<file path="src/rtl/answer_judge_if.sv">
// Answer-judge bus: game-side inputs (state, question, decide, digits) and verdict outputs.
// The game logic drives through master; the judge consumes through slave.
interface answer_judge_if #(
    parameter int unsigned TRY_W = 4
) ();
    logic [3:0]       STATE;
    logic [23:0]      QUESTION;
    logic             DEC;
    logic [3:0]       COUNT1_IN;
    logic [3:0]       COUNT2_IN;
    logic [3:0]       COUNT3_IN;
    logic [1:0]       RESULT;
    logic             RESULT_VALID;
    logic             BUSY;
    logic [TRY_W-1:0] TRIES;

    modport master (
        output STATE, QUESTION, DEC, COUNT1_IN, COUNT2_IN, COUNT3_IN,
        input  RESULT, RESULT_VALID, BUSY, TRIES
    );

    modport slave (
        input  STATE, QUESTION, DEC, COUNT1_IN, COUNT2_IN, COUNT3_IN,
        output RESULT, RESULT_VALID, BUSY, TRIES
    );
endinterface

</file>
<file path="src/rtl/answer_judge.sv">
// Multi-cycle judge: product of three answer digits vs. a 3-digit BCD question, 8-cycle latency.
// Optional macro ANSWER_JUDGE_ORDER_EN: a correct answer must also have non-decreasing digits.
module answer_judge #(
    parameter int unsigned TRY_W = 4
) (
    input logic          CLK,
    input logic          RST,
    answer_judge_if.slave bus
);
    typedef enum logic [2:0] {
        IDLE, ARM, CONV0, CONV1, CONV2, MUL1, MUL2, CMP
    } state_t;

    state_t           state_q, state_d;
    logic             dec_q;
    logic             start_q;
    logic [3:0]       d1_q, d2_q, d3_q;
    logic [11:0]      q_q;
    logic             invalid_q;
    logic [9:0]       target_q;
    logic [9:0]       prod_q;
    logic [1:0]       result_q;
    logic             valid_q;
    logic [TRY_W-1:0] tries_q;
    logic [1:0]       verdict;
    logic             in_input;
    logic             in_ready;
    logic [11:0]      q_in;
    logic             unused_q;

    assign in_input = (bus.STATE == 4'b0100);
    assign in_ready = (bus.STATE == 4'b0010);
    assign q_in     = bus.QUESTION[23:12];
    assign unused_q = ^bus.QUESTION[11:0];

    function automatic logic bad_digit(input logic [3:0] d);
        return (d == 4'd0) || (d > 4'd9);
    endfunction

    // Edge detect is registered and only armed in IDLE, so edges seen while busy are dropped
    // rather than replayed when the FSM frees up.
    always_ff @(posedge CLK or negedge RST) begin
        if (!RST) begin
            state_q <= IDLE;
            dec_q   <= 1'b0;
            start_q <= 1'b0;
        end else begin
            state_q <= state_d;
            dec_q   <= bus.DEC;
            start_q <= bus.DEC && !dec_q && (state_q == IDLE) && in_input;
        end
    end

    always_comb begin
        state_d = state_q;
        case (state_q)
            IDLE:    if (start_q && in_input) state_d = ARM;
            ARM:     state_d = CONV0;
            CONV0:   state_d = CONV1;
            CONV1:   state_d = CONV2;
            CONV2:   state_d = MUL1;
            MUL1:    state_d = MUL2;
            MUL2:    state_d = CMP;
            CMP:     state_d = IDLE;
            default: state_d = IDLE;
        endcase
        if (state_q != IDLE && !in_input) state_d = IDLE;
    end

    always_comb begin
        verdict = 2'b10;
        if (invalid_q) begin
            verdict = 2'b11;
        end else if (prod_q == target_q) begin
`ifdef ANSWER_JUDGE_ORDER_EN
            verdict = ((d1_q <= d2_q) && (d2_q <= d3_q)) ? 2'b01 : 2'b11;
`else
            verdict = 2'b01;
`endif
        end
    end

    always_ff @(posedge CLK or negedge RST) begin
        if (!RST) begin
            d1_q      <= '0;
            d2_q      <= '0;
            d3_q      <= '0;
            q_q       <= '0;
            invalid_q <= 1'b0;
            target_q  <= '0;
            prod_q    <= '0;
        end else begin
            case (state_q)
                ARM: begin
                    d1_q      <= bus.COUNT1_IN;
                    d2_q      <= bus.COUNT2_IN;
                    d3_q      <= bus.COUNT3_IN;
                    q_q       <= q_in;
                    target_q  <= '0;
                    invalid_q <= bad_digit(bus.COUNT1_IN) || bad_digit(bus.COUNT2_IN) ||
                                 bad_digit(bus.COUNT3_IN) || (q_in[11:8] > 4'd9) ||
                                 (q_in[7:4] > 4'd9) || (q_in[3:0] > 4'd9) || (q_in == 12'h000);
                end
                CONV0:   target_q <= target_q * 10'd10 + {6'd0, q_q[11:8]};
                CONV1:   target_q <= target_q * 10'd10 + {6'd0, q_q[7:4]};
                CONV2:   target_q <= target_q * 10'd10 + {6'd0, q_q[3:0]};
                MUL1:    prod_q   <= {6'd0, d1_q} * {6'd0, d2_q};
                MUL2:    prod_q   <= prod_q * {6'd0, d3_q};
                default: ;
            endcase
        end
    end

    always_ff @(posedge CLK or negedge RST) begin
        if (!RST) begin
            result_q <= '0;
            valid_q  <= 1'b0;
            tries_q  <= '0;
        end else begin
            valid_q <= 1'b0;
            if (in_ready) begin
                result_q <= '0;
                tries_q  <= '0;
            end else if (state_q == CMP && in_input) begin
                result_q <= verdict;
                valid_q  <= 1'b1;
                if (verdict == 2'b10 && tries_q != '1) tries_q <= tries_q + TRY_W'(1);
            end
        end
    end

    assign bus.RESULT       = result_q;
    assign bus.RESULT_VALID = valid_q;
    assign bus.BUSY         = (state_q != IDLE);
    assign bus.TRIES        = tries_q;
endmodule

</file>
<file path="src/flat_wrapper.sv">
// flat-port wrapper written by rule: the top's interface ports become plain ports
module answer_judge_flat 
#(
    parameter int unsigned TRY_W = 4
)
  (CLK, RST, bus_STATE, bus_QUESTION, bus_DEC, bus_COUNT1_IN, bus_COUNT2_IN, bus_COUNT3_IN, bus_RESULT, bus_RESULT_VALID, bus_BUSY, bus_TRIES);
  answer_judge_if #(.TRY_W(TRY_W)) bus_i ();
  input logic CLK;
  input logic RST;
  input wire logic [$bits(bus_i.STATE)-1:0] bus_STATE;
  input wire logic [$bits(bus_i.QUESTION)-1:0] bus_QUESTION;
  input wire logic [$bits(bus_i.DEC)-1:0] bus_DEC;
  input wire logic [$bits(bus_i.COUNT1_IN)-1:0] bus_COUNT1_IN;
  input wire logic [$bits(bus_i.COUNT2_IN)-1:0] bus_COUNT2_IN;
  input wire logic [$bits(bus_i.COUNT3_IN)-1:0] bus_COUNT3_IN;
  output wire logic [$bits(bus_i.RESULT)-1:0] bus_RESULT;
  output wire logic [$bits(bus_i.RESULT_VALID)-1:0] bus_RESULT_VALID;
  output wire logic [$bits(bus_i.BUSY)-1:0] bus_BUSY;
  output wire logic [$bits(bus_i.TRIES)-1:0] bus_TRIES;
  assign bus_i.STATE = bus_STATE;
  assign bus_i.QUESTION = bus_QUESTION;
  assign bus_i.DEC = bus_DEC;
  assign bus_i.COUNT1_IN = bus_COUNT1_IN;
  assign bus_i.COUNT2_IN = bus_COUNT2_IN;
  assign bus_i.COUNT3_IN = bus_COUNT3_IN;
  assign bus_RESULT = bus_i.RESULT;
  assign bus_RESULT_VALID = bus_i.RESULT_VALID;
  assign bus_BUSY = bus_i.BUSY;
  assign bus_TRIES = bus_i.TRIES;
  answer_judge #(.TRY_W(TRY_W)) u_core (.CLK(CLK), .RST(RST), .bus(bus_i));
endmodule
</file>
<file path="config.mk">
export PLATFORM = ihp-sg13g2
export DESIGN_NAME = answer_judge_flat
export DESIGN_NICKNAME = d
export VERILOG_FILES = /design/src/rtl/answer_judge_if.sv /design/src/rtl/answer_judge.sv /design/src/flat_wrapper.sv
export SDC_FILE = /design/constraint.sdc
export NUM_CORES = 1
export LEC_CHECK = 0
export BUFFER_PORTS_ARGS = -buffer_cell sg13g2_buf_4
export CAP_MARGIN = 20
export CORE_MARGIN = 25
export CORE_UTILIZATION = 30
export CTS_BUF_LIST = sg13g2_buf_8
export CTS_CLUSTER_SIZE = 4
export DETAILED_ROUTE_END_ITERATION = 10
export SYNTH_ARGS = -nofsm -noshare
export SYNTH_HDL_FRONTEND = slang
export SYNTH_SLANG_ARGS = --single-unit
</file>
<file path="constraint.sdc">
create_clock -name CLK -period 1.66 [get_ports CLK]
set_input_delay 0 -clock CLK [delete_from_list [all_inputs] [get_ports CLK]]
set_output_delay 0 -clock CLK [all_outputs]
set_load 0.03 [all_outputs]
</file>
# Word-level counts from Yosys, hierarchy flattened
# Index checks and enable logic that the tools add are counted.
[totals]
ff_bits = 57
latch_bits = 0
ram_bits = 0
mem_bits_ro = 0
input_bits = 43
out_inout_bits = 8
elab_cells = 82
memories = 0
[classes]
add_sub_neg = 4
mul = 3
div = 0
n_lt_le_gt_ge = 6
n_eq_ne = 13
shifts = 0
n_mux = 14
bitwise = 0
n_reduce_logical = 29
[ops]
columns = ["op", "count"]
rows = [
  ["case mux 10 bit (4 select lines)", 1],
  ["adder 10 x 4 -> 10 bit", 3],
  ["greater-than comparator 4 bit (second input constant)", 6],
  ["case mux 3 bit (8 select lines)", 1],
  ["case mux 10 bit (2 select lines)", 1],
  ["equality test 3 bit (second input constant)", 4],
  ["zero test 12 bit", 1],
  ["zero test 4 bit", 3],
  ["two-way mux 4 bit", 3],
  ["equality test 10 bit", 1],
  ["multiplier 10 x 3 -> 9 bit (second input constant)", 1],
  ["multiplier 10 x 4 -> 10 bit", 1],
  ["logical OR 1 bit", 9],
  ["multiplier 4 x 4 -> 8 bit", 1],
  ["two-way mux 2 bit", 4],
  ["logical AND 1 bit", 7],
  ["equality test 3 x 2 -> 1 bit (second input constant)", 2],
  ["two-way mux 3 bit", 2],
  ["nonzero test 2 bit", 3],
  ["adder 4 x 1 -> 4 bit (second input constant)", 1],
  ["equality test 4 x 2 -> 1 bit (second input constant)", 1],
  ["equality test 4 x 3 -> 1 bit (second input constant)", 1],
  ["!= test 4 bit (second input constant)", 1],
  ["nonzero test 4 bit", 1],
  ["8 further kinds", 10],
]

# Logic depth before layout (Yosys ltp)
# Gate-level depths: netlist of run 1.
[logic_depth]
word_depth = 8
depth_mapped = 14
ltp_nobuf = 10

# Worst setup path after synthesis of run 1
# Ideal clock, no wire load.
[synth_path]
path_type = "register to register"
startpoint = "register u_core.prod_q[0]"
endpoint = "register u_core.prod_q[9]"
setup_time_ns = 0.117
t_arrival_ns = 1.637
t_required_ns = 1.543
path_slack_ns = -0.094
stages_incl_launch_ff = 12
path_buffers = 1
period_less_slack_ns = 1.754
cell_sequence = "dfrbpq_1 -> buf_16 -> nand3b_1 -> and3_1 -> o21ai_1 -> mux2_2 -> and2_1 -> a221oi_1 -> nand3_1 -> a221oi_1 -> mux2_1 -> nand2_2"
[synth_via]
elab_chain_len = 2
[synth_rtl]
columns = ["element", "line", "rtl"]
rows = [
  ["from (decl)", "answer_judge.sv:21", "logic [9:0] prod_q;"],
  ["from (signal assigned)", "answer_judge.sv:107", "MUL1: prod_q <= {6'd0, d1_q} * {6'd0, d2_q};"],
  ["from (signal assigned)", "answer_judge.sv:108", "MUL2: prod_q <= prod_q * {6'd0, d3_q};"],
  ["multiplier 10 x 4 -> 10 bit", "answer_judge.sv:108", ""],
  ["case mux 10 bit (2 select lines)", "answer_judge.sv:93", "case (state_q)"],
]
# No other way between the ends.
# A chain may end at the register's enable or synchronous reset.

# Worst setup path in the final report of run 1
# Ends and elaborated chain as after synthesis.

==> results of run 1 <==
-- critical path, cell delays in order, from the launching register on --
cell	delay [ps]
dfrbpq_2	200
buf_8	90
and4_1	100
buf_1	70
a221oi_1	190
a21o_1	170
nand3b_1	100
a21oi_2	90
nand2b_2	110
nand3_1	100
a221oi_1	180
buf_2	120
mux2_1	170
nand2_2	40
-- metrics by stage --
| stage | area [µm²] | setup TNS [ps] | setup slack [ps] |
|---|---|---|---|
| 5_1_grt | 11300 | -1990 | -340 |
| 2_1_floorplan | 9080 | -76.7 | -59.1 |
| 3_5_place_dp | 10200 | -804 | -198 |
| 6_report | 11300 | -635 | -175 |
| 3_3_place_gp | 10200 | -463 | -152 |
| 4_1_cts | 11100 | -550 | -102 |
-- power groups by stage --
stage	Combinational [mW]	Clock, mW	Sequential (mW)
final	0.399	1.22	1.93
after global routing	0.443	1.31	1.93
after CTS	0.389	1.25	1.92
after detailed placement	0.348	0	1.94
after global placement	0.343	0	1.94
after floorplan	0.234	0	1.92
-- routing by layer --
layer	vias to the layer above	share of wire	track usage
Metal3	95	0.43	0.0809
Metal5	-	0	0
Metal1	2670	-	-
Metal2	2228	0.53	0.124
Metal4	0	0.033	0.00103
-- synth_stat cells (3+ instances only) --
| library cell | n |
|---|---|
| a21o_1 | 16 |
| a22oi_1 | 9 |
| buf_16 | 3 |
| nand4_1 | 11 |
| nor2b_1 | 13 |
| mux2_1 | 34 |
| buf_2 | 15 |
| or4_1 | 3 |
| nand3b_1 | 7 |
| and3_1 | 4 |
| and2_1 | 12 |
| nand2_1 | 77 |
| nand2b_1 | 22 |
| xnor2_1 | 56 |
| buf_8 | 4 |
| nor3_1 | 18 |
| nor4_1 | 11 |
| buf_4 | 4 |
| inv_1 | 24 |
| or2_1 | 10 |
| nand3_1 | 22 |
| a21oi_1 | 43 |
| a221oi_1 | 14 |
| xor2_1 | 24 |
| o21ai_1 | 67 |
| nor2_1 | 36 |
| buf_1 | 28 |
| dfrbpq_1 | 57 |
| nand2_2 | 3 |
-- cell type report --
| cell class | instances | area share |
|---|---|---|
| sequential | 57 | 0.250 |
| inverter | 24 | 0.0116 |
| clock inverter | 15 | 0.00725 |
| multi-input combinational | 518 | 0.494 |
| timing repair buffer | 216 | 0.201 |
| clock buffer | 17 | 0.0356 |
-- worst max-delay path by stage --
stage,endpoint,slack (ps),depth (start not counted)
6_report,u_core.prod_q[9]$_DFFE_PN0P_,-180,13
5_1_grt,u_core.prod_q[9]$_DFFE_PN0P_,-340,13
4_1_cts,u_core.prod_q[9]$_DFFE_PN0P_,-100,13
3_5_place_dp,u_core.prod_q[9]$_DFFE_PN0P_,-200,11
3_3_place_gp,u_core.prod_q[9]$_DFFE_PN0P_,-150,11
2_1_floorplan,u_core.prod_q[9]$_DFFE_PN0P_,-60,11
-- kinds of logic after synthesis --
group                     synth area share
AOI/OAI and AO/OA                    0.166
xor gates and xnor gates             0.128
and+or+nand+nor                      0.245
muxes                               0.0702
buffers and inverters               0.0836
DFF                                  0.308
-- registers in the layout (all words and copies together), names as in the netlist, 3 cells and up --
name and cells:
u_core.d2_q 4, u_core.d3_q 4, u_core.d1_q 4, u_core.target_q 10, u_core.q_q 12, u_core.state_q 3
u_core.prod_q 10, u_core.bus.TRIES 4
-- timing repair --
action                                  in CTS  in global routing
resized for setup                            8                 22
hold buffers                                26                  0
endpoints found under the hold margin       30                  0
pin swaps                                   21                 19
setup buffers                                4                 11
endpoints found under the setup margin      11                 14
==> metrics.txt, run 1 <==
clock latency on the worst-skew pair around 230 ps; clock-pin slew reported for the worst setup and hold paths after clock tree synthesis 30 ps; Starting Density 0.308; number of vias after detailed routing between 4k and 5k; proportion of power drawn by the clock network 0.344; wire length of the first global-routing pass 30.8 mm; initial drt markers 272; number of I/O pins 51; Metal3 wire len 8.01 mm; warning count from the yosys run 1; ratio of cells with drive above 1 in the final layout 0.137; worst slew margin relative to its limit 0.791; register bit count reported by yosys 57; path category of the worst min-delay check in -> reg; number of global-route vias before repair 5141; worst path arrival time just under 2000 ps; dominant cells by area after synthesis dfrbpq_1, xnor2_1, mux2_1; layout overhead on the synthesized area 24.1%; Metal4 routed wirelength 617 µm; pins over their fanout limit 1; Syn Nets just under 700; Post-DP HPWL approximately 14 mm; worst setup slack for register-to-register paths -180 ps; clock tree root driver cell buf_8; utilization of the core after routing 0.382; final setup skew about 9.5 ps; fraction of the cycle the final worst path needs 1.11; switching power share of the total 0.190; sequential cell fraction of total power 0.544; core area 0.0295 mm²; r2r worst-path depth 13; highest-count cells in the layout ignoring fill and taps buf_1, nand2_1, o21ai_1, xnor2_1, dfrbpq_1; RSZ-0062 raised after global routing true; upper clock frequency limit 545 MHz; final number of setup-violating endpoints 9; total track usage 0.0504; Fill cells 1889; netlist area before placement 0.00907 mm²; largest net degree at the start of global routing 17; WS Path Type reg -> reg; kind of start point of the critical path flop; critical path fanouts, max 8; initial antenna violation count 0; Worst Setup Slack, final -175 ps; area of combinational cells with multiple inputs 0.00557 mm²; peak supply drop 24.8 mV; wire length per cell approximately 22 µm; max-cap check violation count 0; FF-to-FF Start u_core.prod_q[0]$_DFFE_PN0P_; maximum root-to-sink buffer count 2; number of port buffers 38; largest area contributor in the netlist dfrbpq_1; RD Place Congestion roughly 0.47; Tapcell Cnt 0; Distinct cells, synth 33; final instance count without filler cells 847; count of mapped cells out of synthesis about 650; combinational power share 0.112; net switching power figure roughly 670 µW; Hold Worst Slack 67.0 ps; hold_sp bus_STATE[2]; fraction of the yosys area taken by sequential cells 0.308; total die area 0.0501 mm²; DRC Markers 0; total routed wirelength 18.5 mm; number of instances on the worst hold path 3; P per Cell Area 315 mW/mm²; synthesized area divided by synthesized cell count 13.9 µm²; combined flip-flop and latch cell area 0.00281 mm²; Antenna Nets Post-Route 0; DP Cell Count around 780; flip-flop cell with the highest count after synthesis dfrbpq_1; htree depth 4; number of placement rows 45; number of hold-slack violations in the final timing report 0; Required @ worst endpoint 1760 ps; area fraction of the dominant cell type after synthesis 0.308; leakage power about 1200 nW; CTS tree built; die outline height around 220 µm; crit path from u_core.prod_q[0]$_DFFE_PN0P_; die span in x between 200 and 250 µm; number of CTS-inserted buffers 17; internal power 2.87 mW; CTS sink count 57; failing checks max-fanout violations, negative setup slack; count of TritonRoute iterations in the first routing pass 4; Hold Path Sink u_core.bus.TRIES[3]$_DFFE_PN0P_; aggregate global routing overflow 0; Setup crit end kind flop; leading cell type in the layout, fill and taps excluded buf_1; slew at the pin closest to its max-slew limit 523 ps; Via density 5.89; Inserted Diodes 0; detailed-routing wirelength on Metal2 around 10 mm; Total Power 3.54 mW; endpoint of the worst-slack reg-to-reg timing path u_core.prod_q[9]$_DFFE_PN0P_; # nets final 877; min cycle time layout around 1800 ps; run status finished, violations left; count of final max-slew check failures 0
Power figures use the tool's default switching activity.
==> inputs of run 2 (changes only) <==
--- a/config.mk
+++ b/config.mk
@@ -12,6 +12,8 @@
 export CTS_BUF_LIST = sg13g2_buf_8
 export CTS_CLUSTER_SIZE = 4
 export DETAILED_ROUTE_END_ITERATION = 10
+export GPL_TIMING_DRIVEN = 0
 export SYNTH_ARGS = -nofsm -noshare
 export SYNTH_HDL_FRONTEND = slang
 export SYNTH_SLANG_ARGS = --single-unit
+export TNS_END_PERCENT = 1
==> run 2 against run 1 <==
Net effect:
- the run still ends with max-fanout violations, negative setup slack unresolved
- maximum frequency is 4.8% lower
- non-clock buffer count grew 7
- die area stayed put
- wire length rose by 15%
==> metrics.txt, run 2 (synthesis results as in run 1) <==
Setup crit end kind flop; slew at the pin closest to its max-slew limit 447 ps (-76.2 ps); number of global-route vias before repair 5110 (-0.60%); highest-count cells in the layout ignoring fill and taps buf_1, nand2_1, o21ai_1, xnor2_1, dfrbpq_1; setup tns final -1670 ps (-1040 ps); clock tree root driver cell buf_8; Required @ worst endpoint 1770 ps (about the same); worst setup slack for register-to-register paths -270 ps (-90 ps); # nets final 884 (+0.80%); maximum root-to-sink buffer count 2 (unchanged); run status finished, violations left; P per Cell Area 309 mW/mm² (-1.9%); CP peak stage delay 200 ps (about the same); largest net degree at the start of global routing 17 (unchanged); die span in x 224 µm (unchanged); max-cap check violation count 0 (unchanged); FF-to-FF Start u_core.prod_q[0]$_DFFE_PN0P_; number of vias after detailed routing 5276 (+5.7%); clock-pin slew reported for the worst setup and hold paths after clock tree synthesis 30 ps (about the same); Post-DP HPWL 15.6 mm (+8.5%); initial antenna violation count 0 (unchanged); WS Path Type reg -> reg; total track usage 0.0566 (+0.00622); number of port buffers 38 (unchanged); htree depth 4 (unchanged); Slowest cell on crit path mux2_2; Antenna Nets Post-Route 0 (unchanged); number of hold-slack violations in the final timing report 0 (unchanged); aggregate global routing overflow 0 (unchanged); total routed wirelength 21.3 mm (+15%); worst path arrival time 2040 ps (+100 ps); final number of setup-violating endpoints 11 (+2); RD Place Congestion 0.468 (-0.91%); Tapcell Cnt 0 (unchanged); upper clock frequency limit 519 MHz (-4.8%); min cycle time layout 1930 ps (+91.8 ps); number of CTS-inserted buffers 17 (unchanged); number of placement rows 45 (unchanged); Total Power 3.58 mW (+1.1%); registers with the most flip-flops u_core.q_q (12), u_core.prod_q (10), u_core.target_q (10); initial drt markers 365 (+34%); worst slew margin relative to its limit 0.822 (+0.0304); leading cell type in the layout, fill and taps excluded buf_1; critical path fanouts, max 8 (unchanged); CTS sink count 57 (unchanged); CTS tree built; layout overhead on the synthesized area 27.9%; flip-flop count of the largest register, all copies and words added 12 (unchanged); peak supply drop 19.5 mV (-21%); Via density 6.18 (+4.8%); hold_sp bus_STATE[2]; clock latency on the worst-skew pair 230 ps (about the same); core area 0.0295 mm² (unchanged); wire length of the first global-routing pass 33.6 mm (+9.1%); cell family with most CP delay simple AND/OR/NAND/NOR gates; Worst Setup Slack, final -267 ps (-91.8 ps); wire length per cell 24.9 µm (+14%); path category of the worst min-delay check in -> reg; DRC Markers 0 (unchanged); ratio of cells with drive above 1 in the final layout 0.158 (+0.0211); crit path from u_core.prod_q[0]$_DFFE_PN0P_; worst path bufs/invs 4 (+1); number of I/O pins 51 (unchanged); largest register by flop count u_core.q_q; final setup skew 5.70 ps (-3.82 ps); failing checks max-fanout violations, negative setup slack; Starting Density 0.308 (unchanged); leakage power 1200 nW (-0.71%); die outline height 224 µm (unchanged); total die area 0.0501 mm² (unchanged); kind of start point of the critical path flop; cell breakdown of the critical path buf_8 > nand3b_1 > and3_1 > o21ai_1 > buf_1 > mux2_2 > and2_1 > a221oi_1 > buf_2 > nand3_1 > a221oi_1 > buf_2 > mux2_1 > nand2_2; pins over their fanout limit 1 (unchanged); RSZ-0062 raised after global routing true; fraction of the cycle the final worst path needs 1.16 (+0.0553); count of final max-slew check failures 0 (unchanged); Inserted Diodes 0 (unchanged); count of TritonRoute iterations in the first routing pass 5 (+1)
-- run 2: changes by cell type in the layout (fill, tap and decap cells not counted), moves of 4 or more --
cell	change
buf_1	-12
buf_8	+9
buf_4	+4
dfrbpq_1	+5
buf_2	+4
dfrbpq_2	-5
-- run 2: final timing paths --
path | end | cells past startpoint
setup / recovery | u_core.prod_q[9]$_DFFE_PN0P_ | 14
hold / removal | u_core.bus.TRIES[3]$_DFFE_PN0P_ | 3
setup reg to reg | u_core.prod_q[9]$_DFFE_PN0P_ | 14
hold reg to reg | u_core.start_q$_DFF_PN0_ | 1
max in group asynchronous | u_core.prod_q[7]$_DFFE_PN0P_ | 4
min in group asynchronous | u_core.prod_q[1]$_DFFE_PN0P_ | 3
-- run 2: stage by stage --
step           hold WS [ps]  instance area [µm²]  setup slack, ps  std cells   util
2_1_floorplan          32.2                 9080            -65.3        653      -
5_1_grt                54.2                11600             -400        854  0.394
3_3_place_gp            104                 9630             -313        691  0.327
4_1_cts                42.1                11500             -158        851  0.390
3_5_place_dp            103                 9960             -682        736  0.338
6_report               43.0                11600             -267        854  0.394
-- run 2: final cells by class --
class                      instances  area, µm²
clock inverter                    15       81.6
fill                            1846      17900
multi-input combinational        518       5580
clock buffer                      17        401
inverter                          24        132
timing repair buffer             171       1960
buffer                            52        646
sequential                        57       2810
-- run 2: what timing repair did --
item	4_1_cts	5_1_grt
pin swaps	27	16
hold endpoints to repair	26	0
hold buffers	25	0
resized for setup	59	15
setup endpoints to repair	39	40
setup buffers	60	5
-- run 2: metal layers --
metal | vias up | wire length [µm] | GRT usage
Metal4 | 4 | 1330 | 0.00472
Metal3 | 211 | 8600 | 0.0817
Metal1 | 2688 | - | -
Metal5 | - | 33 | 0
Metal2 | 2373 | 11300 | 0.147
-- run 2: power breakdown --
part           switching, mW  internal, mW
combinational          0.218         0.226
sequential            0.0203          1.89
clock                  0.457         0.770
-- run 2: tightest hold or removal path, stage by stage --
cell and delay, ps:
buf_4 70, nor4_1 80, a21oi_1 60
==> inputs of run 3 (changes only) <==
--- a/config.mk
+++ b/config.mk
@@ -5,14 +5,17 @@
 export SDC_FILE = /design/constraint.sdc
 export NUM_CORES = 1
 export LEC_CHECK = 0
+export ABC_CLOCK_PERIOD_IN_PS = 1660
 export BUFFER_PORTS_ARGS = -buffer_cell sg13g2_buf_4
 export CAP_MARGIN = 20
 export CORE_MARGIN = 25
-export CORE_UTILIZATION = 30
+export CORE_UTILIZATION = 55
 export CTS_BUF_LIST = sg13g2_buf_8
 export CTS_CLUSTER_SIZE = 4
 export DETAILED_ROUTE_END_ITERATION = 10
 export GPL_TIMING_DRIVEN = 0
+export PLACE_DENSITY = 0.78
+export SETUP_SLACK_MARGIN = 0.1
 export SYNTH_ARGS = -nofsm -noshare
 export SYNTH_HDL_FRONTEND = slang
 export SYNTH_SLANG_ARGS = --single-unit
==> run 3 against run 2 <==
Net effect:
- the run still ends with max-fanout violations, negative setup slack unresolved
- combinational power up 3%
- sequential power is essentially flat
- critical path depth increased by 1
- sequential share of layout area is essentially flat
- final cell count decreased by 2.3%
- first-iteration DRC count is 53% higher
- global-route usage grew 4.0 points
- total power is 0.10% higher
- non-clock buffer count is 19 lower
- core utilization up 33 points
- setup slack got worse by 110 ps
- die area shrank 36%
- critical endpoint unchanged
- largest power group unchanged
==> metrics.txt, run 3 (synthesis results as in run 1) <==
run status finished, violations left; failing checks max-fanout violations, negative setup slack; total die area 0.0318 mm² (-36%); Total Power 3.59 mW (+0.10%); number of vias after detailed routing 5537 (+4.9%); Antenna Nets Post-Route 0 (unchanged); core area 0.0159 mm² (-46%); number of instances on the worst hold path 3 (unchanged); Inserted Diodes 0 (unchanged); worst slew margin relative to its limit 0.829 (+0.00728); max-cap check violation count 0 (unchanged); path category of the worst min-delay check in -> reg; die span in x 178 µm (-20%); cell area after layout 0.0116 mm² (about the same); # nets final 865 (-2.1%); RSZ-0062 raised after global routing true; maximum root-to-sink buffer count 2 (unchanged); die outline height 178 µm (-20%); number of hold-slack violations in the final timing report 0 (unchanged); largest net degree at the start of global routing 17 (unchanged); leading cell type in the layout, fill and taps excluded buf_1; count of TritonRoute iterations in the first routing pass 5 (unchanged); count of final max-slew check failures 0 (unchanged); CTS sink count 57 (unchanged); layout overhead on the synthesized area 27.8% (about the same); Required @ worst endpoint 1770 ps (about the same); aggregate global routing overflow 0 (unchanged); kind of start point of the critical path flop; minimum setup slack after placement -676 ps (+6.59 ps); WS Path Type reg -> reg; initial antenna violation count 0 (unchanged); number of port buffers 38 (unchanged); Tapcell Cnt 0 (unchanged); wire length of the first global-routing pass 35.3 mm (+5.0%); total track usage 0.0963 (+0.0397); Setup crit end kind flop; final setup skew 7.92 ps (+2.22 ps); P per Cell Area 309 mW/mm² (+0.20%); peak supply drop 9.18 mV (-53%); number of CTS-inserted buffers 17 (unchanged); total cell area at the placement stage 0.00996 mm² (about the same); FF-to-FF Start u_core.prod_q[0]$_DFFE_PN0P_; pins over their fanout limit 1 (unchanged); critical path fanouts, max 8 (unchanged); number of placement rows 33 (-27%); min cycle time layout 2040 ps (+110 ps); number of I/O pins 51 (unchanged); leakage power 370 nW (-69%); wire length per cell 26.3 µm (+5.6%); Fill cells 717 (-61%); slew at the pin closest to its max-slew limit 429 ps (-18.2 ps); ratio of cells with drive above 1 in the final layout 0.165 (+0.00739); DRC Markers 0 (unchanged); setup tns final -2640 ps (-974 ps); clock latency on the worst-skew pair 230 ps (about the same); htree depth 4 (unchanged); flip-flop count of the largest register, all copies and words added 12 (unchanged); Hold Worst Slack 51.7 ps (+8.66 ps); number of global-route vias before repair 5298 (+3.7%); Post-DP HPWL 15.5 mm (-0.18%); worst path arrival time 2150 ps (+110 ps); initial drt markers 558 (+53%); Worst Setup Slack, final -377 ps (-110 ps); RD Place Congestion 0.500 (+6.8%); Starting Density 0.570 (+0.262); r2r worst-path depth 15 (+1); Via density 6.64 (+7.5%); clock-pin slew reported for the worst setup and hold paths after clock tree synthesis 30 ps (about the same); total routed wirelength 22.0 mm (+3.1%); registers with the most flip-flops u_core.q_q (12), u_core.prod_q (10), u_core.target_q (10); fraction of the cycle the final worst path needs 1.23 (+0.0663); Hold Path Sink u_core.bus.RESULT[0]$_DFFE_PN0P_; endpoint of the worst-slack reg-to-reg timing path u_core.prod_q[9]$_DFFE_PN0P_; clock tree root driver cell buf_8; final number of setup-violating endpoints 11 (unchanged); largest register by flop count u_core.q_q; highest-count cells in the layout ignoring fill and taps buf_1, nand2_1, o21ai_1, xnor2_1, dfrbpq_1; CTS tree built; hold_sp bus_STATE[2]; upper clock frequency limit 491 MHz (-5.4%); worst setup slack for register-to-register paths -380 ps (-110 ps)
==> run 3: changes by cell type in the layout (fill, tap and decap cells not counted), sizes merged <==
cell  previous run  this run
buf            215       196
inv             39        38
==> run 3: final cells by class <==
class | count | area (µm²) | area share
multi-input combinational | 518 | 5580 | 0.481
sequential | 57 | 2800 | 0.242
timing repair buffer | 150 | 1860 | 0.160
buffer | 54 | 738 | 0.0637
clock buffer | 17 | 401 | 0.0346
inverter | 24 | 136 | 0.0117
clock inverter | 14 | 76.2 | 0.00657
==> run 3: routing by layer <==
| metal | part of all wire | up-vias | global-route usage | wire [µm] |
|---|---|---|---|---|
| Metal4 | 0.098 | 2 | 0.00846 | 2160 |
| Metal3 | 0.38 | 381 | 0.127 | 8250 |
| Metal5 | 0 | - | 0 | 0 |
| Metal1 | - | 2652 | - | - |
| Metal2 | 0.53 | 2502 | 0.268 | 11600 |
==> run 3: worst max-delay path, cell delays in order (launching register included) <==
cell and delay (ps):
dfrbpq_2 190, buf_16 80, buf_16 70, nand3b_1 120
and3_1 110, o21ai_1 120, buf_2 120, mux2_2 200
and2_1 80, a221oi_1 90, buf_2 130, nand3_1 90
a221oi_1 170, buf_2 130, mux2_1 180, nand2_2 40
==> run 3: timing repair <==
item                       4_1_cts  5_1_grt
hold endpoints to repair        26        0
setup endpoints to repair       38       38
resized for setup               58       25
hold buffers                    25        0
pin swaps                       22       11
setup buffers                   38        3
==> run 3: worst max-delay path by stage <==
stage          slack [ps]  depth (start not counted)                           end                         start
2_1_floorplan         -70                         11  u_core.prod_q[9]$_DFFE_PN0P_  u_core.prod_q[0]$_DFFE_PN0P_
3_3_place_gp         -270                         10  u_core.prod_q[9]$_DFFE_PN0P_    u_core.d3_q[3]$_DFFE_PN0P_
3_5_place_dp         -680                         12  u_core.prod_q[9]$_DFFE_PN0P_    u_core.d3_q[1]$_DFFE_PN0P_
4_1_cts              -230                         14  u_core.prod_q[9]$_DFFE_PN0P_  u_core.prod_q[0]$_DFFE_PN0P_
5_1_grt              -470                         15  u_core.prod_q[9]$_DFFE_PN0P_  u_core.prod_q[0]$_DFFE_PN0P_
6_report             -380                         15  u_core.prod_q[9]$_DFFE_PN0P_  u_core.prod_q[0]$_DFFE_PN0P_
==> run 3: stage by stage <==
| stage | util | cells |
|---|---|---|
| after detailed placement | 0.626 | 737 |
| after CTS | 0.718 | 831 |
| after floorplan | - | 653 |
| after global routing | 0.728 | 834 |
| final | 0.728 | 834 |
| after global placement | 0.605 | 691 |
==> run 3: power by group <==
part | internal, mW | switching, mW | total, mW
sequential | 1.89 | 0.0205 | 1.91
clock | 0.768 | 0.450 | 1.22
combinational | 0.232 | 0.226 | 0.458
